This run uses the IHP SG13G2 PDK with a modified .lib file. The gates' delay, capacitance and power values were changed, so the results differ from those of the original IHP SG13G2. The other PDK files (.lef, .gds, wire RC) are unchanged.

<file path="src/rtl/keypad_scanner_pkg.sv">
// Shared types, matrix dimensions and small helpers for the 4x4 keypad scanner.
package keypad_scanner_pkg;

    localparam int KEY_W    = 4;
    localparam int NUM_ROWS = 4;
    localparam int NUM_COLS = 4;

    typedef logic [1:0] row_idx_t;
    typedef logic [1:0] col_idx_t;

    typedef enum logic [1:0] {
        SCAN     = 2'd0,
        DEBOUNCE = 2'd1,
        HELD     = 2'd2
    } kp_state_e;

    // Active-low one-hot strobe for the given column.
    function automatic logic [NUM_COLS-1:0] col_strobe(input col_idx_t col);
        return ~(4'b0001 << col);
    endfunction

    // Index of the lowest-numbered row pulled low; rows are active-low.
    function automatic row_idx_t lowest_low_row(input logic [NUM_ROWS-1:0] rows);
        row_idx_t idx;
        idx = 2'd0;
        for (int i = NUM_ROWS - 1; i >= 0; i--) begin
            if (!rows[i]) begin
                idx = 2'(i);
            end else begin
                idx = idx;
            end
        end
        return idx;
    endfunction

    function automatic logic [KEY_W-1:0] key_encode(input row_idx_t row, input col_idx_t col);
        return {row, col};
    endfunction

endpackage

</file>
<file path="src/rtl/keypad_scanner_if.sv">
// Key-code handshake bundle between the keypad scanner (master) and the CPU input port (slave).
interface keypad_scanner_if;
    import keypad_scanner_pkg::*;

    logic [KEY_W-1:0] key_code;
    logic             key_valid;
    logic             key_ack;
    logic             key_down;
    logic             overrun;

    modport master (
        output key_code,
        output key_valid,
        output key_down,
        output overrun,
        input  key_ack
    );

    modport slave (
        input  key_code,
        input  key_valid,
        input  key_down,
        input  overrun,
        output key_ack
    );

endinterface

</file>
<file path="src/rtl/keypad_scanner_sync_2ff.sv">
// Generic-width two-flop synchroniser for asynchronous level inputs.
module sync_2ff #(
    parameter int               WIDTH   = 1,
    parameter logic [WIDTH-1:0] RST_VAL = {WIDTH{1'b0}}
) (
    input  logic             clk,
    input  logic             rst_n,
    input  logic [WIDTH-1:0] d_i,
    output logic [WIDTH-1:0] q_o
);

    logic [WIDTH-1:0] meta_q;
    logic [WIDTH-1:0] sync_q;

    // Two back-to-back capture stages.
    always_ff @(posedge clk or negedge rst_n) begin
        if (!rst_n) begin
            meta_q <= RST_VAL;
            sync_q <= RST_VAL;
        end else begin
            meta_q <= d_i;
            sync_q <= meta_q;
        end
    end

    assign q_o = sync_q;

endmodule

</file>
<file path="src/rtl/keypad_scanner.sv">
// 4x4 matrix keypad scanner: column strobe, row debounce, key encoding and valid/ack handshake.
// Optional auto-repeat while a key is held is enabled with `define KEYPAD_REPEAT_EN.
module keypad_scanner
    import keypad_scanner_pkg::*;
#(
    parameter int SCAN_DIV     = 1000,
    parameter int DEBOUNCE_CNT = 20000,
    parameter int REPEAT_DELAY = 5000000
) (
    input  logic                clk,
    input  logic                rst_n,
    output logic [NUM_COLS-1:0] col_drive,
    input  logic [NUM_ROWS-1:0] row_sense,
    keypad_scanner_if.master    kif
);

    localparam int SCAN_W = $clog2(SCAN_DIV);
    localparam int DEB_W  = $clog2(DEBOUNCE_CNT);
    localparam logic [SCAN_W-1:0] SCAN_LAST = SCAN_W'(SCAN_DIV - 1);
    localparam logic [DEB_W-1:0]  DEB_LAST  = DEB_W'(DEBOUNCE_CNT - 1);

    if (SCAN_DIV < 4 || DEBOUNCE_CNT < 2 || REPEAT_DELAY < 2) begin : g_param_check
        $error("keypad_scanner: parameter below its minimum");
    end

    logic [NUM_ROWS-1:0] rows_s;
    logic                row_low_s;
    logic                emit_s;

    kp_state_e           state_q,     state_d;
    col_idx_t            col_q,       col_d;
    logic [NUM_COLS-1:0] col_drive_q, col_drive_d;
    logic [SCAN_W-1:0]   scan_cnt_q,  scan_cnt_d;
    logic [DEB_W-1:0]    deb_cnt_q,   deb_cnt_d;
    row_idx_t            cand_row_q,  cand_row_d;
    col_idx_t            cand_col_q,  cand_col_d;
    logic [KEY_W-1:0]    key_code_q,  key_code_d;
    logic                key_valid_q, key_valid_d;
    logic                key_down_q,  key_down_d;
    logic                overrun_q,   overrun_d;

`ifdef KEYPAD_REPEAT_EN
    localparam int REP_W = $clog2(REPEAT_DELAY);
    localparam logic [REP_W-1:0] REP_LAST = REP_W'(REPEAT_DELAY - 1);
    logic [REP_W-1:0] rep_cnt_q, rep_cnt_d;
`endif

    sync_2ff #(
        .WIDTH   (NUM_ROWS),
        .RST_VAL ({NUM_ROWS{1'b1}})
    ) u_row_sync (
        .clk   (clk),
        .rst_n (rst_n),
        .d_i   (row_sense),
        .q_o   (rows_s)
    );

    assign row_low_s = ~rows_s[cand_row_q];

    // Scan / debounce / hold sequencing and the accept pulse.
    always_comb begin
        state_d    = state_q;
        col_d      = col_q;
        scan_cnt_d = scan_cnt_q;
        deb_cnt_d  = deb_cnt_q;
        cand_row_d = cand_row_q;
        cand_col_d = cand_col_q;
        key_down_d = key_down_q;
        emit_s     = 1'b0;
`ifdef KEYPAD_REPEAT_EN
        rep_cnt_d  = rep_cnt_q;
`endif

        case (state_q)
            SCAN: begin
                if (scan_cnt_q == SCAN_LAST) begin
                    scan_cnt_d = {SCAN_W{1'b0}};
                    if (rows_s == 4'hF) begin
                        col_d = col_q + 2'd1;
                    end else begin
                        cand_col_d = col_q;
                        cand_row_d = lowest_low_row(rows_s);
                        deb_cnt_d  = {DEB_W{1'b0}};
                        state_d    = DEBOUNCE;
                    end
                end else begin
                    scan_cnt_d = scan_cnt_q + SCAN_W'(1'b1);
                end
            end

            DEBOUNCE: begin
                if (row_low_s) begin
                    if (deb_cnt_q == DEB_LAST) begin
                        emit_s     = 1'b1;
                        key_down_d = 1'b1;
                        deb_cnt_d  = {DEB_W{1'b0}};
                        state_d    = HELD;
`ifdef KEYPAD_REPEAT_EN
                        rep_cnt_d  = {REP_W{1'b0}};
`endif
                    end else begin
                        deb_cnt_d = deb_cnt_q + DEB_W'(1'b1);
                    end
                end else begin
                    // Bounce: give up on this candidate and move on to the next column.
                    deb_cnt_d  = {DEB_W{1'b0}};
                    scan_cnt_d = {SCAN_W{1'b0}};
                    col_d      = col_q + 2'd1;
                    state_d    = SCAN;
                end
            end

            HELD: begin
                if (row_low_s) begin
                    deb_cnt_d = {DEB_W{1'b0}};
`ifdef KEYPAD_REPEAT_EN
                    if (rep_cnt_q == REP_LAST) begin
                        emit_s    = 1'b1;
                        rep_cnt_d = {REP_W{1'b0}};
                    end else begin
                        rep_cnt_d = rep_cnt_q + REP_W'(1'b1);
                    end
`endif
                end else begin
`ifdef KEYPAD_REPEAT_EN
                    rep_cnt_d = {REP_W{1'b0}};
`endif
                    if (deb_cnt_q == DEB_LAST) begin
                        key_down_d = 1'b0;
                        deb_cnt_d  = {DEB_W{1'b0}};
                        scan_cnt_d = {SCAN_W{1'b0}};
                        col_d      = col_q + 2'd1;
                        state_d    = SCAN;
                    end else begin
                        deb_cnt_d = deb_cnt_q + DEB_W'(1'b1);
                    end
                end
            end

            default: begin
                state_d    = SCAN;
                col_d      = 2'd0;
                scan_cnt_d = {SCAN_W{1'b0}};
                deb_cnt_d  = {DEB_W{1'b0}};
                key_down_d = 1'b0;
            end
        endcase

        col_drive_d = col_strobe(col_d);
    end

    // Consumer handshake; an accept racing a same-cycle ack replaces the key instead of overrunning.
    always_comb begin
        key_code_d  = key_code_q;
        key_valid_d = key_valid_q;
        overrun_d   = overrun_q;
        if (emit_s) begin
            if (key_valid_q && !kif.key_ack) begin
                overrun_d = 1'b1;
            end else begin
                key_code_d  = key_encode(cand_row_q, cand_col_q);
                key_valid_d = 1'b1;
            end
        end else if (kif.key_ack && key_valid_q) begin
            key_valid_d = 1'b0;
        end else begin
            key_valid_d = key_valid_q;
        end
    end

    // State and output registers.
    always_ff @(posedge clk or negedge rst_n) begin
        if (!rst_n) begin
            state_q     <= SCAN;
            col_q       <= 2'd0;
            col_drive_q <= 4'b1110;
            scan_cnt_q  <= {SCAN_W{1'b0}};
            deb_cnt_q   <= {DEB_W{1'b0}};
            cand_row_q  <= 2'd0;
            cand_col_q  <= 2'd0;
            key_code_q  <= 4'd0;
            key_valid_q <= 1'b0;
            key_down_q  <= 1'b0;
            overrun_q   <= 1'b0;
`ifdef KEYPAD_REPEAT_EN
            rep_cnt_q   <= {REP_W{1'b0}};
`endif
        end else begin
            state_q     <= state_d;
            col_q       <= col_d;
            col_drive_q <= col_drive_d;
            scan_cnt_q  <= scan_cnt_d;
            deb_cnt_q   <= deb_cnt_d;
            cand_row_q  <= cand_row_d;
            cand_col_q  <= cand_col_d;
            key_code_q  <= key_code_d;
            key_valid_q <= key_valid_d;
            key_down_q  <= key_down_d;
            overrun_q   <= overrun_d;
`ifdef KEYPAD_REPEAT_EN
            rep_cnt_q   <= rep_cnt_d;
`endif
        end
    end

    assign col_drive     = col_drive_q;
    assign kif.key_code  = key_code_q;
    assign kif.key_valid = key_valid_q;
    assign kif.key_down  = key_down_q;
    assign kif.overrun   = overrun_q;

endmodule

</file>
<file path="src/flat_wrapper.sv">
// flat-port wrapper written by rule: the top's interface ports become plain ports
module keypad_scanner_flat import keypad_scanner_pkg::*;
#(
    parameter int SCAN_DIV     = 1000,
    parameter int DEBOUNCE_CNT = 20000,
    parameter int REPEAT_DELAY = 5000000
)
  (clk, rst_n, col_drive, row_sense, kif_key_code, kif_key_valid, kif_key_down, kif_overrun, kif_key_ack);
  keypad_scanner_if kif_i ();
  input  logic clk;
  input  logic rst_n;
  output logic [NUM_COLS-1:0] col_drive;
  input  logic [NUM_ROWS-1:0] row_sense;
  output wire logic [$bits(kif_i.key_code)-1:0] kif_key_code;
  output wire logic [$bits(kif_i.key_valid)-1:0] kif_key_valid;
  output wire logic [$bits(kif_i.key_down)-1:0] kif_key_down;
  output wire logic [$bits(kif_i.overrun)-1:0] kif_overrun;
  input wire logic [$bits(kif_i.key_ack)-1:0] kif_key_ack;
  assign kif_key_code = kif_i.key_code;
  assign kif_key_valid = kif_i.key_valid;
  assign kif_key_down = kif_i.key_down;
  assign kif_overrun = kif_i.overrun;
  assign kif_i.key_ack = kif_key_ack;
  keypad_scanner #(.SCAN_DIV(SCAN_DIV), .DEBOUNCE_CNT(DEBOUNCE_CNT), .REPEAT_DELAY(REPEAT_DELAY)) u_core (.clk(clk), .rst_n(rst_n), .col_drive(col_drive), .row_sense(row_sense), .kif(kif_i));
endmodule
</file>
<file path="config.mk">
export PLATFORM = ihp-sg13g2
export DESIGN_NAME = keypad_scanner_flat
export DESIGN_NICKNAME = d
export VERILOG_FILES = /design/src/rtl/keypad_scanner_pkg.sv /design/src/rtl/keypad_scanner_if.sv /design/src/rtl/keypad_scanner_sync_2ff.sv /design/src/rtl/keypad_scanner.sv /design/src/flat_wrapper.sv
export SDC_FILE = /design/constraint.sdc
export NUM_CORES = 1
export LEC_CHECK = 0
export BUFFER_PORTS_ARGS = -buffer_cell sg13g2_buf_2
export CAP_MARGIN = 20
export CORE_UTILIZATION = 32
export CTS_BUF_LIST = sg13g2_buf_8 sg13g2_buf_16
export DETAILED_ROUTE_END_ITERATION = 6
export LIB_FILES = /design/modified/sg13g2_stdcell_typ_1p20V_25C.lib
export MAX_ROUTING_LAYER = Metal4
export PLACE_DENSITY_LB_ADDON = 0.08
export REMOVE_ABC_BUFFERS = 1
export SYNTH_ARGS = -nofsm -noshare
export SYNTH_HDL_FRONTEND = slang
export SYNTH_SLANG_ARGS = --single-unit
export TNS_END_PERCENT = 30
</file>
<file path="constraint.sdc">
create_clock -name clk -period 2.06 [get_ports clk]
set_input_delay 0.309 -clock clk [delete_from_list [all_inputs] [get_ports clk]]
set_output_delay 0.309 -clock clk [all_outputs]
set_load 0.02 [all_outputs]
</file>
<file path="ihp-sg13g2_excerpts/config.mk">
# From ihp-sg13g2/config.mk (excerpt)
# A value set with ?= is a default, which the design's own settings replace.
export DONT_USE_CELLS += \
sg13g2_lgcp_1 \
sg13g2_sighold \
sg13g2_slgcp_1 \
sg13g2_dfrbp_2
export IO_PLACER_V ?= Metal2
export IO_PLACER_H ?= Metal3
export MIN_ROUTING_LAYER    ?= Metal2
export MAX_ROUTING_LAYER    ?= Metal5
</file>
<file path="ihp-sg13g2_excerpts/tech.lef">
# From ihp-sg13g2/lef/sg13g2_tech.lef (excerpt)
LAYER Metal2
  TYPE ROUTING ;
  DIRECTION VERTICAL ;
  PITCH 0.48 ;
  WIDTH 0.20 ;
END Metal2
LAYER Metal3
  TYPE ROUTING ;
  DIRECTION HORIZONTAL ;
  PITCH 0.42 ;
  WIDTH 0.20 ;
END Metal3
LAYER Metal4
  TYPE ROUTING ;
  DIRECTION VERTICAL ;
  PITCH 0.48 ;
  WIDTH 0.20 ;
END Metal4
LAYER Metal5
  TYPE ROUTING ;
  DIRECTION HORIZONTAL ;
  PITCH 0.42 ;
  WIDTH 0.20 ;
END Metal5
# From ihp-sg13g2/lef/sg13g2_stdcell.lef (excerpt)
SITE CoreSite
  CLASS CORE ;
  SIZE 0.48 BY 3.78 ;
END CoreSite
</file>
<file path="ihp-sg13g2_excerpts/setRC.tcl">
# From ihp-sg13g2/setRC.tcl (excerpt)
# kohm/um and pF/um, for estimates until the routed wires are extracted.
set_layer_rc -layer Metal2 -resistance 2.53519E-03 -capacitance 1.69121E-04
set_layer_rc -layer Metal3 -resistance 1.54329E-03 -capacitance 1.82832E-04
set_layer_rc -layer Metal4 -resistance 6.31424E-04 -capacitance 1.66454E-04
set_layer_rc -layer Metal5 -resistance 6.84051E-04 -capacitance 8.57431E-05
set_wire_rc -signal -resistance 2.07259E-03 -capacitance 1.73072E-04
set_wire_rc -clock -resistance 2.48603E-03 -capacitance 1.44812E-04
</file>
<file path="ihp-sg13g2_excerpts/modified/cells.lib">
/* Modified .lib (not the original IHP SG13G2 values) */
/* Excerpt of the modified library that the flow read. It holds, for a selection of cell families,
   the type with the most instances after synthesis of run 1. Some cells of the worst setup path
   after layout of run 1 are included. Delay tables are given for some arcs of that path, cut to the
   rows and columns near its slews and loads. The other tables are samples, cut to their first index
   points. Everything else is left out. */
/* /design/modified/sg13g2_stdcell_typ_1p20V_25C.lib (modified) */
library (sg13g2_stdcell_typ_1p20V_25C) {
  delay_model : table_lookup;
  capacitive_load_unit (1,pf);
  leakage_power_unit : "1pW";
  time_unit : "1ns";
  voltage_unit : "1V";
  nom_voltage : 1.2;
  power_lut_template (POWER_7x7ds1) {
    variable_1 : input_transition_time;
    variable_2 : total_output_net_capacitance;
  }
  lu_table_template (TIMING_DELAY_7x7ds1) {
    variable_1 : input_net_transition;
    variable_2 : total_output_net_capacitance;
  }
  power_lut_template (passive_POWER_7x1ds1) {
    variable_1 : input_transition_time;
  }
  cell (sg13g2_a21oi_1) {
    area : 9.072;
    cell_leakage_power : 172.86;
    pin (Y) {
      direction : "output";
      function : "!((A1*A2)+B1)";
      max_capacitance : 0.3;
      timing () {
        related_pin : "A1";
        timing_sense : negative_unate;
        timing_type : combinational;
        cell_rise (TIMING_DELAY_7x7ds1) {
          index_1 ("0.0186, 0.0966, 0.174");
          index_2 ("0.001, 0.0234, 0.039");
          values ( \
            "0.050663, 0.192999, 0.290235", \
            "0.0784596, 0.228055, 0.325749", \
            "0.0936755, 0.257528, 0.356465" \
          );
        }
      }
    }
    pin (A1) {
      direction : "input";
      capacitance : 0.00355643;
      rise_capacitance : 0.00352339;
      fall_capacitance : 0.00358947;
    }
    pin (A2) {
      direction : "input";
      capacitance : 0.0035984;
      rise_capacitance : 0.00365307;
      fall_capacitance : 0.00354373;
    }
    pin (B1) {
      direction : "input";
      capacitance : 0.00339638;
      rise_capacitance : 0.00347958;
      fall_capacitance : 0.00331319;
    }
  }
  cell (sg13g2_and2_1) {
    area : 9.072;
    cell_leakage_power : 229.809;
    pin (X) {
      direction : "output";
      function : "(A*B)";
      max_capacitance : 0.3;
      timing () {
        related_pin : "A";
        timing_sense : positive_unate;
        timing_type : combinational;
        cell_rise (TIMING_DELAY_7x7ds1) {
          index_1 ("0.0966, 0.174, 0.3294, 0.6408");
          index_2 ("0.001, 0.0234");
          values ( \
            "0.137882, 0.235543", \
            "0.167455, 0.266273", \
            "0.209252, 0.312154", \
            "0.264985, 0.378053" \
          );
        }
      }
    }
    pin (A) {
      direction : "input";
      capacitance : 0.00233916;
      rise_capacitance : 0.00234082;
      fall_capacitance : 0.00233748;
    }
    pin (B) {
      direction : "input";
      capacitance : 0.00233323;
      rise_capacitance : 0.00238234;
      fall_capacitance : 0.00228412;
    }
  }
  cell (sg13g2_and4_1) {
    area : 14.5152;
    pin (X) {
      direction : "output";
      function : "(A*B*C*D)";
      max_capacitance : 0.3;
      timing () {
        related_pin : "C";
        timing_sense : positive_unate;
        timing_type : combinational;
        cell_rise (TIMING_DELAY_7x7ds1) {
          index_1 ("0.0966, 0.174");
          index_2 ("0.0234, 0.039");
          values ( \
            "0.346485, 0.410099", \
            "0.378298, 0.442085" \
          );
        }
      }
    }
    pin (A) {
      direction : "input";
      capacitance : 0.00218019;
      rise_capacitance : 0.00216789;
      fall_capacitance : 0.00219249;
    }
    pin (B) {
      direction : "input";
      capacitance : 0.00229613;
      rise_capacitance : 0.00232784;
      fall_capacitance : 0.00226441;
    }
    pin (C) {
      direction : "input";
      capacitance : 0.00229189;
      rise_capacitance : 0.00233217;
      fall_capacitance : 0.00225162;
    }
    pin (D) {
      direction : "input";
      capacitance : 0.00229922;
      rise_capacitance : 0.00234818;
      fall_capacitance : 0.00225025;
    }
  }
  cell (sg13g2_buf_2) {
    area : 9.072;
    cell_leakage_power : 199.7;
    pin (X) {
      direction : "output";
      function : "A";
      max_capacitance : 0.6;
      timing () {
        related_pin : "A";
        timing_sense : positive_unate;
        timing_type : combinational;
        cell_rise (TIMING_DELAY_7x7ds1) {
          index_1 ("0.0186, 0.0966");
          index_2 ("0.001, 0.0468, 0.078");
          values ( \
            "0.068964, 0.155228, 0.209059", \
            "0.115015, 0.202609, 0.256381" \
          );
        }
      }
    }
    pin (A) {
      direction : "input";
      capacitance : 0.00240972;
      rise_capacitance : 0.00244996;
      fall_capacitance : 0.00236948;
    }
  }
  cell (sg13g2_dfrbpq_1) {
    area : 48.9888;
    cell_leakage_power : 576.883;
    pin (Q) {
      direction : "output";
      function : "IQ";
      max_capacitance : 0.3;
      timing () {
        related_pin : "CLK";
        timing_sense : non_unate;
        timing_type : rising_edge;
        cell_rise (TIMING_DELAY_7x7ds1) {
          index_1 ("0.0186, 0.0966");
          index_2 ("0.001, 0.0234");
          values ( \
            "0.203206, 0.288023", \
            "0.252048, 0.337613" \
          );
        }
      }
    }
    pin (CLK) {
      direction : "input";
      capacitance : 0.00357289;
      rise_capacitance : 0.00383046;
      fall_capacitance : 0.00327238;
      internal_power () {
        rise_power (passive_POWER_7x1ds1) {
          index_1 ("0.0186, 0.0966, 0.174");
          values ( \
            "0.0128143, 0.0123662, 0.0123968" \
          );
        }
      }
    }
    pin (D) {
      direction : "input";
      capacitance : 0.00183131;
      rise_capacitance : 0.00181829;
      fall_capacitance : 0.00184434;
    }
    pin (RESET_B) {
      direction : "input";
      capacitance : 0.00656179;
      rise_capacitance : 0.0065746;
      fall_capacitance : 0.00655111;
    }
    ff (IQ,IQN) {
      clear : "RESET_B'";
      clocked_on : "CLK";
      next_state : "D";
    }
  }
  cell (sg13g2_inv_1) {
    area : 5.4432;
    cell_leakage_power : 71.8236;
    pin (Y) {
      direction : "output";
      function : "!(A)";
      max_capacitance : 0.3;
      timing () {
        related_pin : "A";
        timing_sense : negative_unate;
        timing_type : combinational;
        cell_rise (TIMING_DELAY_7x7ds1) {
          index_1 ("0.0186, 0.0966");
          index_2 ("0.001, 0.0234");
          values ( \
            "0.0164518, 0.0679175", \
            "0.0318667, 0.101903" \
          );
        }
      }
    }
    pin (A) {
      direction : "input";
      capacitance : 0.00289612;
      rise_capacitance : 0.00294839;
      fall_capacitance : 0.00284387;
    }
  }
  cell (sg13g2_mux2_1) {
    area : 18.144;
    cell_leakage_power : 211.852;
    pin (X) {
      direction : "output";
      function : "(!S*A0)+(S*A1)";
      max_capacitance : 0.3;
      timing () {
        related_pin : "A0";
        timing_sense : positive_unate;
        timing_type : combinational;
        cell_rise (TIMING_DELAY_7x7ds1) {
          index_1 ("0.0186, 0.0966");
          index_2 ("0.001, 0.0234, 0.039");
          values ( \
            "0.0754296, 0.142855, 0.185236", \
            "0.109336, 0.177079, 0.219553" \
          );
        }
      }
    }
    pin (A0) {
      direction : "input";
      capacitance : 0.00239127;
      rise_capacitance : 0.00242779;
      fall_capacitance : 0.00235475;
    }
    pin (A1) {
      direction : "input";
      capacitance : 0.00248076;
      rise_capacitance : 0.00251713;
      fall_capacitance : 0.0024444;
    }
    pin (S) {
      direction : "input";
      capacitance : 0.00434327;
      rise_capacitance : 0.00438307;
      fall_capacitance : 0.00430347;
    }
  }
  cell (sg13g2_nand2_1) {
    area : 7.2576;
    cell_leakage_power : 112.931;
    pin (Y) {
      direction : "output";
      function : "!(A*B)";
      max_capacitance : 0.3;
    }
    pin (A) {
      direction : "input";
      capacitance : 0.00366513;
      rise_capacitance : 0.0037181;
      fall_capacitance : 0.00361216;
    }
    pin (B) {
      direction : "input";
      capacitance : 0.00378221;
      rise_capacitance : 0.00393196;
      fall_capacitance : 0.00363245;
    }
  }
  cell (sg13g2_nand3_1) {
    area : 9.072;
    pin (Y) {
      direction : "output";
      function : "!(A*B*C)";
      max_capacitance : 0.3;
      timing () {
        related_pin : "B";
        timing_sense : negative_unate;
        timing_type : combinational;
        cell_rise (TIMING_DELAY_7x7ds1) {
          index_1 ("0.0186, 0.0966, 0.174");
          index_2 ("0.001, 0.0234");
          values ( \
            "0.0401706, 0.12661", \
            "0.0775839, 0.185535", \
            "0.0980972, 0.233111" \
          );
        }
      }
    }
    pin (A) {
      direction : "input";
      capacitance : 0.00365731;
      rise_capacitance : 0.00370299;
      fall_capacitance : 0.00361163;
    }
    pin (B) {
      direction : "input";
      capacitance : 0.00382205;
      rise_capacitance : 0.00395594;
      fall_capacitance : 0.00368817;
    }
    pin (C) {
      direction : "input";
      capacitance : 0.00378355;
      rise_capacitance : 0.00393732;
      fall_capacitance : 0.00362977;
    }
  }
  cell (sg13g2_nor2_1) {
    area : 7.2576;
    cell_leakage_power : 150.921;
    pin (Y) {
      direction : "output";
      function : "!(A+B)";
      max_capacitance : 0.3;
      timing () {
        related_pin : "A";
        timing_sense : negative_unate;
        timing_type : combinational;
        cell_rise (TIMING_DELAY_7x7ds1) {
          index_1 ("0.0186, 0.0966");
          index_2 ("0.001, 0.0234, 0.039");
          values ( \
            "0.0482401, 0.198855, 0.3021", \
            "0.0754522, 0.234646, 0.338239" \
          );
        }
      }
      internal_power () {
        related_pin : "B";
        rise_power (POWER_7x7ds1) {
          index_1 ("0.0186, 0.0966, 0.174");
          index_2 ("0.001, 0.0234");
          values ( \
            "0.00315613, 0.00374646", \
            "0.00303827, 0.00338857", \
            "0.00325599, 0.00335732" \
          );
        }
      }
    }
    pin (A) {
      direction : "input";
      capacitance : 0.00297987;
      rise_capacitance : 0.00295194;
      fall_capacitance : 0.0030078;
    }
    pin (B) {
      direction : "input";
      capacitance : 0.00286068;
      rise_capacitance : 0.00293291;
      fall_capacitance : 0.00278843;
    }
  }
  cell (sg13g2_o21ai_1) {
    area : 9.072;
    cell_leakage_power : 220.354;
    pin (Y) {
      direction : "output";
      function : "!((A1+A2)*B1)";
      max_capacitance : 0.3;
      timing () {
        related_pin : "A1";
        timing_sense : negative_unate;
        timing_type : combinational;
        cell_rise (TIMING_DELAY_7x7ds1) {
          index_1 ("0.0186, 0.0966, 0.174");
          index_2 ("0.001, 0.0234, 0.039");
          values ( \
            "0.0848887, 0.284006, 0.42035", \
            "0.121092, 0.325161, 0.461863", \
            "0.144633, 0.360382, 0.497585" \
          );
        }
      }
      internal_power () {
        related_pin : "B1";
        rise_power (POWER_7x7ds1) {
          index_1 ("0.0186, 0.0966");
          index_2 ("0.001, 0.0234");
          values ( \
            "0.00217494, 0.00283448", \
            "0.00197797, 0.00253137" \
          );
        }
      }
    }
    pin (A1) {
      direction : "input";
      capacitance : 0.00350641;
      rise_capacitance : 0.00360275;
      fall_capacitance : 0.00341008;
    }
    pin (A2) {
      direction : "input";
      capacitance : 0.00347422;
      rise_capacitance : 0.00366864;
      fall_capacitance : 0.00327981;
    }
    pin (B1) {
      direction : "input";
      capacitance : 0.00333802;
      rise_capacitance : 0.0034316;
      fall_capacitance : 0.00324443;
    }
  }
  cell (sg13g2_or3_1) {
    area : 12.7008;
    cell_leakage_power : 223.119;
    pin (X) {
      direction : "output";
      function : "(A+B+C)";
      max_capacitance : 0.3;
      timing () {
        related_pin : "C";
        timing_sense : positive_unate;
        timing_type : combinational;
        cell_fall (TIMING_DELAY_7x7ds1) {
          index_1 ("0.0186, 0.0966, 0.174");
          index_2 ("0.001, 0.0234");
          values ( \
            "0.127283, 0.211717", \
            "0.159675, 0.244844", \
            "0.185732, 0.272379" \
          );
        }
      }
    }
    pin (A) {
      direction : "input";
      capacitance : 0.00246452;
      rise_capacitance : 0.00247457;
      fall_capacitance : 0.00245448;
    }
    pin (B) {
      direction : "input";
      capacitance : 0.00240125;
      rise_capacitance : 0.00243616;
      fall_capacitance : 0.00236634;
    }
    pin (C) {
      direction : "input";
      capacitance : 0.00228293;
      rise_capacitance : 0.00237442;
      fall_capacitance : 0.00219144;
    }
  }
  cell (sg13g2_xnor2_1) {
    area : 14.5152;
    cell_leakage_power : 255.145;
    pin (Y) {
      direction : "output";
      function : "!(A^B)";
      max_capacitance : 0.3;
      timing () {
        related_pin : "A";
        timing_sense : non_unate;
        timing_type : combinational;
        cell_rise (TIMING_DELAY_7x7ds1) {
          index_1 ("0.0186, 0.0966");
          index_2 ("0.001, 0.0234");
          values ( \
            "0.0522203, 0.178958", \
            "0.0786603, 0.20984" \
          );
        }
      }
    }
    pin (A) {
      direction : "input";
      capacitance : 0.00545314;
      rise_capacitance : 0.00548533;
      fall_capacitance : 0.00542094;
    }
    pin (B) {
      direction : "input";
      capacitance : 0.00493566;
      rise_capacitance : 0.00495632;
      fall_capacitance : 0.004915;
    }
  }
}
</file>
Results with the modified .lib:
======== Use of the excerpt's cells after synthesis of run 1 ========
cells by type
  library cell      number  area of all instances (sq um)
  dfrbpq_1          52      2,547.4
  o21ai_1           42      381.0
  nor2_1            32      232.2
  nand2_1           29      210.5
  inv_1             18      98.0
  a21oi_1           16      145.2
  nand3_1           15      136.1
  and2_1            8       72.6
  mux2_1            6       108.9
  buf_2             6       54.4
  and4_1            4       58.1
  or3_1             4       50.8
  xnor2_1           2       29.0
  other types (18)  49      585.9
  all cells         283     4,710.0

======== Slew, load and delay along the final worst setup path of run 1 ========
With extracted wires. A load is pins plus wire; the timer also models wire resistance, so a delay can differ from the table's value at that load.
start of the path
  path kind ............................... register to register
  clock arrival at the launching flip-flop .. 0.2243 ns
arcs
  library cell  arc       edges         wire delay to the input (ns)  input slew (ns)  fanout  load capacitance (pF)  cell delay (ns)  output arrival (ns)
  dfrbpq_1      CLK to Q  rise to rise  0.0000                        0.0453           5       0.0214                 0.2972           0.5216
  and4_1        C to X    rise to rise  0.0002                        0.1221           7       0.0323                 0.3929           0.9146
  and2_1        A to X    rise to rise  0.0004                        0.2063           4       0.0194                 0.2578           1.1729
  and4_1        D to X    rise to rise  0.0002                        0.1281           5       0.0230                 0.3610           1.5342
  nand3_1       C to Y    rise to fall  0.0003                        0.1610           2       0.0077                 0.1928           1.7273
  or3_1         C to X    fall to fall  0.0000                        0.1377           1       0.0052                 0.1896           1.9169
  nand3_1       B to Y    fall to rise  0.0000                        0.0477           1       0.0021                 0.0588           1.9758
at the end point
  data arrival time ....................... 1.9758 ns
  data required time ...................... 2.1235 ns
  slack ................................... 0.1477 ns

Results with the modified .lib:
==> results of run 1 <==
-- worst register-to-register path: cells and delay by family, from the launching register on --
kind	cells	stage delay [ps]
and+or+nand+nor	6	1450
DFF	1	300
-- registers in the layout, indices dropped and copies added (netlist names), 4 cells and up --
signal and cells:
u_core.u_row_sync.q_o 4, u_core.deb_cnt_q 15, u_core.col_drive 4, u_core.kif.key_code 4, u_core.scan_cnt_q 10, u_core.u_row_sync.meta_q 4
-- final timing paths --
path | startpoint | endpoint | slack (ps) | cells after the start
worst max register to register | u_core.deb_cnt_q[2] | u_core.deb_cnt_q[14] | 150 | 6
worst max-delay path | u_core.deb_cnt_q[2] | u_core.deb_cnt_q[14] | 150 | 6
min in group asynchronous | rst_n | u_core.cand_row_q[1] | 400 | 1
worst min register to register | u_core.u_row_sync.meta_q[2] | u_core.u_row_sync.q_o[2] | 260 | 0
worst min-delay path | row_sense[0] | u_core.u_row_sync.meta_q[0] | 210 | 2
max in group asynchronous | rst_n | u_core.deb_cnt_q[6] | 1090 | 3
-- stage by stage --
stage	instances	setup slack (ps)	util (%)	instance area [sq um]
2_1_floorplan	270	188	-	4570
3_3_place_gp	322	230	35.1	4980
3_5_place_dp	322	187	35.1	4980
4_1_cts	335	155	36.8	5210
5_1_grt	335	1.14	36.8	5220
6_report	335	148	36.8	5220
-- per-layer routing --
layer,global-route usage [%],routed length [microns],vias up
Metal2,12.2,4540,921
Metal3,7.39,3470,21
Metal1,-,-,1125
Metal4,0.0373,127,0
Metal5,-,0,-
-- layout make-up --
| cell class | instances | area (sq um) |
|---|---|---|
| Fill cell | 920 | 8960 |
| Sequential cell | 52 | 2550 |
| Multi-Input combinational cell | 200 | 1920 |
| Timing Repair Buffer | 52 | 414 |
| Clock buffer | 9 | 212 |
| Inverter | 18 | 98.0 |
| Clock inverter | 4 | 21.8 |
-- cells in the final DEF, fill, tap and decap left out, drive strengths merged --
cell | synthesis | layout
a21o | 4 | 4
a21oi | 16 | 16
a221oi | 2 | 2
a22oi | 4 | 4
and2 | 8 | 8
and3 | 2 | 2
and4 | 4 | 4
buf | 13 | 61
dfrbpq | 52 | 52
inv | 18 | 22
mux2 | 6 | 6
mux4 | 1 | 1
nand2 | 29 | 29
nand2b | 8 | 8
nand3 | 15 | 15
nand3b | 2 | 2
nand4 | 6 | 6
nor2 | 32 | 32
nor2b | 3 | 3
nor3 | 4 | 4
nor4 | 3 | 3
o21ai | 42 | 42
or2 | 1 | 1
or3 | 4 | 4
or4 | 2 | 2
xnor2 | 2 | 2
-- power by group --
part	total [W]	switching [W]	internal, W
clock network	0.000751	0.000283	0.000468
logic	0.0000324	0.0000203	0.0000121
registers	0.00157	0.00000249	0.00157
-- cell families after synthesis --
kind of cell / Yosys count / share of synthesized area, %
AOI/OAI and AO/OA: 68 / 13.8
buffers and inverters: 31 / 5.16
and+or+nand+nor: 123 / 23.2
muxes: 7 / 3.12
xor gates and xnor gates: 2 / 0.616
DFF: 52 / 54.1
==> summary by stage, run 1 <==
Synth
The post-synthesis cell type with the largest combined area is sg13g2_dfrbpq_1. The sequential fraction of the synthesis area is 54.1%. Each instance of the synthesized netlist takes up on average 16.6 sq um. The most frequent cell after synthesis is sg13g2_dfrbpq_1. The commonest cells after synthesis are 52 x sg13g2_dfrbpq_1, 42 x sg13g2_o21ai_1, 32 x sg13g2_nor2_1. For this run, the number of Yosys warnings is 1. The post-synthesis cell type count is 31. The post-synthesis instance total is 283. Of the post-synthesis cell area, the dominant cell type holds 54.1%. Counting flops and latches in the post-synthesis netlist gives 52. Among all flip-flop cells after synthesis, the most frequent one is sg13g2_dfrbpq_1.

In the post-synthesis netlist, the biggest area contributors are sg13g2_dfrbpq_1 54%, sg13g2_o21ai_1 8.1%, sg13g2_nor2_1 4.9%, sg13g2_nand2_1 4.5%, sg13g2_a21oi_1 3.1%. The area of the mapped netlist is 0.00471 sq mm.

STA
The normalized max-slew margin is 83.5%. After routing, the total negative slack on setup checks comes to 0 ps. The slew at the pin closest to its max-slew limit is 414 ps. Setup repair after global routing left no endpoint under its margin. The number of hold violations in the final report is 0.

The worst path uses 92.8% of the clock period. The number of setup violations in the final report is 0. For the final database, setup skew stands at 6.19 ps.

The worst hold margin is 206 ps. The worst path in the final design needs a cycle of 1910 ps, including I/O delays and setup. The number of max-slew violations in the final report is 0. Static timing analysis puts the maximum clock frequency at 0.523 GHz.

The number of max-fanout violations in the final report is 0.

Clock tree
The root buffer cell chosen for the clock tree is sg13g2_buf_8. After clock tree synthesis, the clock-pin slew on the worst setup and hold paths is 50 ps. TritonCTS built the clock tree.

For this design, the sink count on the clock tree is 52. The H-tree depth is 3. Post-CTS repair changed the size of 0 cells. The number of buffers added to fix hold violations after cts is 0. The clock latency of the later-clocked register in the worst-skew pair is 220 ps. The maximum buffer depth of the clock tree is 2. Clock tree synthesis inserted a total of 9 buffers.

The number of buffers added for setup after CTS is 0.

Worst setup path
On the worst path, the slowest cell contributes a delay of 390 ps. On the critical path the largest part of the delay comes from simple AND/OR/NAND/NOR gates. The signal on the critical path passes through and4_1 > and2_1 > and4_1 > nand3_1 > or3_1 > nand3_1.

The type of the worst setup path is reg2reg. The largest driver fanout on the critical path is 7. The kind of start point of the critical path is a register. Among all stages on the critical path, the largest delay is contributed by sg13g2_and4_1. The total buffers and inverters traversed by the critical path is 0.

The data required time at the worst endpoint is 2120 ps. Data on the critical path arrives at its endpoint at 1980 ps. STA classifies the critical path endpoint as a register.

Routing
The total via count in the routed design is 2067. After detailed routing, the number of remaining DRC violations is 0. Using the TritonRoute via totals, the vias-per-cell ratio works out to 6.17. The aggregate routed wire length is 8140 microns. The first TritonRoute pass finished after 4 iterations. The detail route stage leaves a number of antenna-violating nets equal to 0. The number of design-rule violations left by the first detailed-router iteration is 122. The routed length per placed instance is 24.3 microns.

Floorplan
The area of the die is 0.0244 sq mm. 18 I/O pins were placed. The initial cell density of the core is 33.2%. The standard-cell row count is 31.

The well-tap cell count is 0. The die width is 156 microns. In this run the standard cell core region covers 0.0142 sq mm. The height of the die is 156 microns.

Pwr
The leakage power is 556 nW. The design draws 0.00236 W. The power density of the placed cells is 452 mW/mm^2. The peak ir drop on the vdd network is 0.00363 V.

GRT
Global routing consumed, over all layers together, 6.62% of the routing resources. The number of global-route vias before repair was 2167. Entering global routing, the biggest net connects 9 pins. The first global-routing pass estimated 13100 microns of wire. The number of antenna violations at the first check in global routing came to 0. The sum of overflow across all layers after global routing is 0.

Run status
The flow ran to the end, and the final reports show no timing, DRC or antenna violations.

Finish
From synthesis to final layout, the design area changed by 10.7%. 0 antenna diodes ended up in the layout. The fraction of layout instances using a drive strength above 1 is 9.55%. The net count of the finished layout is 340.

Place
The number of port buffers is 17. The HPWL after detailed placement is 6020 microns. The weighted congestion at the end of routability-driven global placement is 0.554.

Min path
The worst hold path belongs to the class in2reg.

Flow run
The total of max-cap violations is 0.
(Power assumes the default switching activity.)
==> inputs of run 2 (changes only) <==
--- a/config.mk
+++ b/config.mk
@@ -8,7 +8,6 @@
 export BUFFER_PORTS_ARGS = -buffer_cell sg13g2_buf_2
 export CAP_MARGIN = 20
 export CORE_UTILIZATION = 32
-export CTS_BUF_LIST = sg13g2_buf_8 sg13g2_buf_16
 export DETAILED_ROUTE_END_ITERATION = 6
 export LIB_FILES = /design/modified/sg13g2_stdcell_typ_1p20V_25C.lib
 export MAX_ROUTING_LAYER = Metal4
==> constraint.sdc (replaced) <==
create_clock -name clk -period 2.06 [get_ports clk]
set_input_delay 0.103 -clock clk [delete_from_list [all_inputs] [get_ports clk]]
set_output_delay 0.103 -clock clk [all_outputs]
set_load 0.02 [all_outputs]
Results with the modified .lib:
==> summary by stage, run 2 (same netlist as run 1, synthesis figures left out) <==
Finish
Most used cells in the layout excluding fill and tap cells: 52 x sg13g2_dfrbpq_1, 42 x sg13g2_o21ai_1, 32 x sg13g2_nor2_1 (was 52 x sg13g2_dfrbpq_1, 42 x sg13g2_o21ai_1, 32 x sg13g2_nor2_1, 32 x sg13g2_buf_1, 28 x sg13g2_nand2_1). Largest registers in the final layout: u_core.deb_cnt_q x15, u_core.scan_cnt_q x10 (unchanged). The final antenna diode count came to 0 (unchanged). The flip-flop count of the largest register, all copies and words added came to 15 (unchanged). The top register by number of flip-flops is u_core.deb_cnt_q (unchanged). The total of fill cells in the finished design is 924 (was 920). The leading cell type in the layout, fill and taps excluded is sg13g2_dfrbpq_1 (unchanged). The final standard cell count with taps included and fillers excluded came to 336 (was 335). The relative area change from synthesis to final layout is 11.1% (was 10.7%). The utilization after layout is 36.9% (was 36.8%).

The fraction of layout instances using a drive strength above 1 is 11.6% (was 9.55%). The post-layout net count is 341 (was 340).

STA
The number of max-slew violations in the final report is 0 (unchanged). The number of setup violations in the final report was 0 (unchanged). The slew at the pin closest to its max-slew limit came to 384 ps (was 414 ps). Setup repair after global routing missed its margin: false (unchanged). The number of hold violations in the final report was 0 (unchanged).

The final clock period utilization by the worst path was 90.9% (was 92.8%). The aggregate negative setup slack is 0 ps (unchanged). The number of max-fanout violations in the final report is 0 (unchanged). The final period demand of the worst path is 1870 ps (was 1910 ps).

The normalized max-slew margin is 84.7% (was 83.5%). The timing-limited maximum frequency is 0.534 GHz (was 0.523 GHz). The post-route clock skew was 13.1 ps (was 6.19 ps).

GRT
The most used routing layer in global routing is Metal2 (unchanged). The routing usage on Metal3 is 7.73% (was 7.39%). The global-route wire length before repair is 13400 microns (was 13100 microns). The global router's overall resource usage was 6.72% (was 6.62%). The sum of overflow across all layers after global routing was 0 (unchanged). The Metal4 track utilization from global routing is 0.0747% (was 0.0373%). The number of antenna violations at the first check in global routing is 0 (unchanged). The Metal2 usage came to 12.1% (was 12.2%). The number of global-route vias before repair is 2225 (was 2167). The pin count of the biggest net entering global routing is 9 (unchanged).

Floorplan
The height of the die is 156 microns (unchanged). The well-tap cell count is 0 (unchanged). The standard-cell row count is 31 (unchanged). The die width is 156 microns (unchanged). The initial cell density of the core came to 33.2% (unchanged). The placeable core area came to 0.0142 sq mm (unchanged). The top-level port count came to 18 (unchanged). The area of the die was 0.0244 sq mm (unchanged).

Min path
The kind of path behind the tightest hold check is in2async (was in2reg).

Routing
The routed length per placed instance was 24.6 microns (was 24.3 microns). The total via count in the routed design is 2098 (was 2067). The DRC violation count after routing is 0 (unchanged).

The count of TritonRoute iterations in the first routing pass was 4 (unchanged). The routed via count divided by cell count is 6.24 (was 6.17). The aggregate routed wire length was 8280 microns (was 8140 microns). The number of design-rule violations left by the first detailed-router iteration is 97 (was 122).

The remaining antenna violation count is 0 (unchanged).

Clock tree
The clock tree from TritonCTS is built (unchanged). The TritonCTS buffer count is 9 (unchanged). The maximum buffer depth of the clock tree is 2 (unchanged). The clock net sink count is 52 (unchanged). The clock latency of the later-clocked register in the worst-skew pair is 310 ps (was 220 ps). The H-tree depth is 3 (unchanged). The clock-pin transition on the worst setup and hold timing paths is 80 ps (was 50 ps). The CTS root buffer is sg13g2_buf_4 (was sg13g2_buf_8).

Worst setup path
The type of the worst setup path is reg2reg (unchanged). The kind of start point of the critical path is a register (unchanged). The critical path data arrival time came to 2020 ps (was 1980 ps). The data required time at the worst endpoint came to 2210 ps (was 2120 ps). The sort of element at the end of the critical path was a register (unchanged). The largest driver fanout on the critical path was 7 (unchanged).

Pwr
The combinational share of power is 1.7% (was 1.4%). The total net switching power came to 0.000288 W (was 0.000305 W). The part of the power in registers was 71.0% (was 66.7%). The leakage power is 552 nW (was 556 nW).

The peak ir drop on the vdd network is 0.00475 V (was 0.00363 V). The proportion of power drawn by the clock network was 27.2% (was 31.9%). The switching fraction of total power is 13.1% (was 13.0%). The power density of the placed cells is 419 mW/mm^2 (was 452 mW/mm^2).

The internal power summed over all cells is 0.00191 W (was 0.00205 W).

Run status
Outcome: finished clean (unchanged).

Place
The weighted congestion at the end of routability-driven global placement came to 0.555 (was 0.554). The number of port buffers is 17 (unchanged). The post-placement cell count came to 317 (was 322). The HPWL after detailed placement is 6100 microns (was 6020 microns).

Flow run
The total of max-cap violations is 0 (unchanged).
==> run 2: cell type report <==
class	instances	area [sq um]	share of cell area (%)
clock buffer	13	189	3.60
inverter	18	98.0	1.87
multi-input combinational	200	1920	36.7
sequential	52	2550	48.7
timing repair buffer	53	479	9.15
==> run 2: final timing paths <==
| path | start | to | slack, ps | depth (start not counted) |
|---|---|---|---|---|
| min in group clk | kif_key_ack | u_core.kif.overrun | 150 | 3 |
| min reg2reg | u_core.u_row_sync.meta_q[2] | u_core.u_row_sync.q_o[2] | 270 | 0 |
| max | u_core.deb_cnt_q[2] | u_core.deb_cnt_q[14] | 190 | 6 |
| max in group asynchronous | rst_n | u_core.deb_cnt_q[4] | 1290 | 3 |
| max reg2reg | u_core.deb_cnt_q[2] | u_core.deb_cnt_q[14] | 190 | 6 |
| min | rst_n | u_core.deb_cnt_q[13] | 80 | 1 |
==> run 2: per-stage QoR <==
step	instance area [sq um]	total power [W]	hold slack [ps]	setup WS (ps)
5_1_grt	5230	0.00225	73.6	39.7
3_5_place_dp	4950	0.00162	233	127
4_1_cts	5200	0.00221	82.1	104
3_3_place_gp	4950	0.00162	231	164
2_1_floorplan	4570	0.00160	161	188
6_report	5230	0.00220	83.8	187
==> run 2: power by group through the flow <==
stage | combinational, W | sequential (W) | clock, W
final | 0.0000383 | 0.00156 | 0.000597
after global routing | 0.0000421 | 0.00156 | 0.000654
after CTS | 0.0000392 | 0.00156 | 0.000615
after detailed placement | 0.0000327 | 0.00159 | 0
after global placement | 0.0000327 | 0.00159 | 0
after floorplan | 0.00000487 | 0.00159 | 0
==> run 2: worst max-delay path, stage by stage (launching register included) <==
cell and delay (ps):
sg13g2_dfrbpq_1 310, sg13g2_and4_2 360, sg13g2_and2_1 230, sg13g2_and4_1 360, sg13g2_nand3_1 190, sg13g2_or3_1 190
sg13g2_nand3_1 60
==> run 2: what timing repair did <==
item                                    in CTS  in global routing
endpoints found under the setup margin       0                 10
hold buffers                                 4                  0
setup buffers                                0                  2
gates resized for setup                      0                  1
hold endpoints to repair                     4                  0
==> run 2: routing by layer <==
layer | vias up | wire length (microns)
Metal5 | - | 0
Metal4 | 0 | 128
Metal3 | 25 | 3610
Metal2 | 952 | 4540
Metal1 | 1121 | -
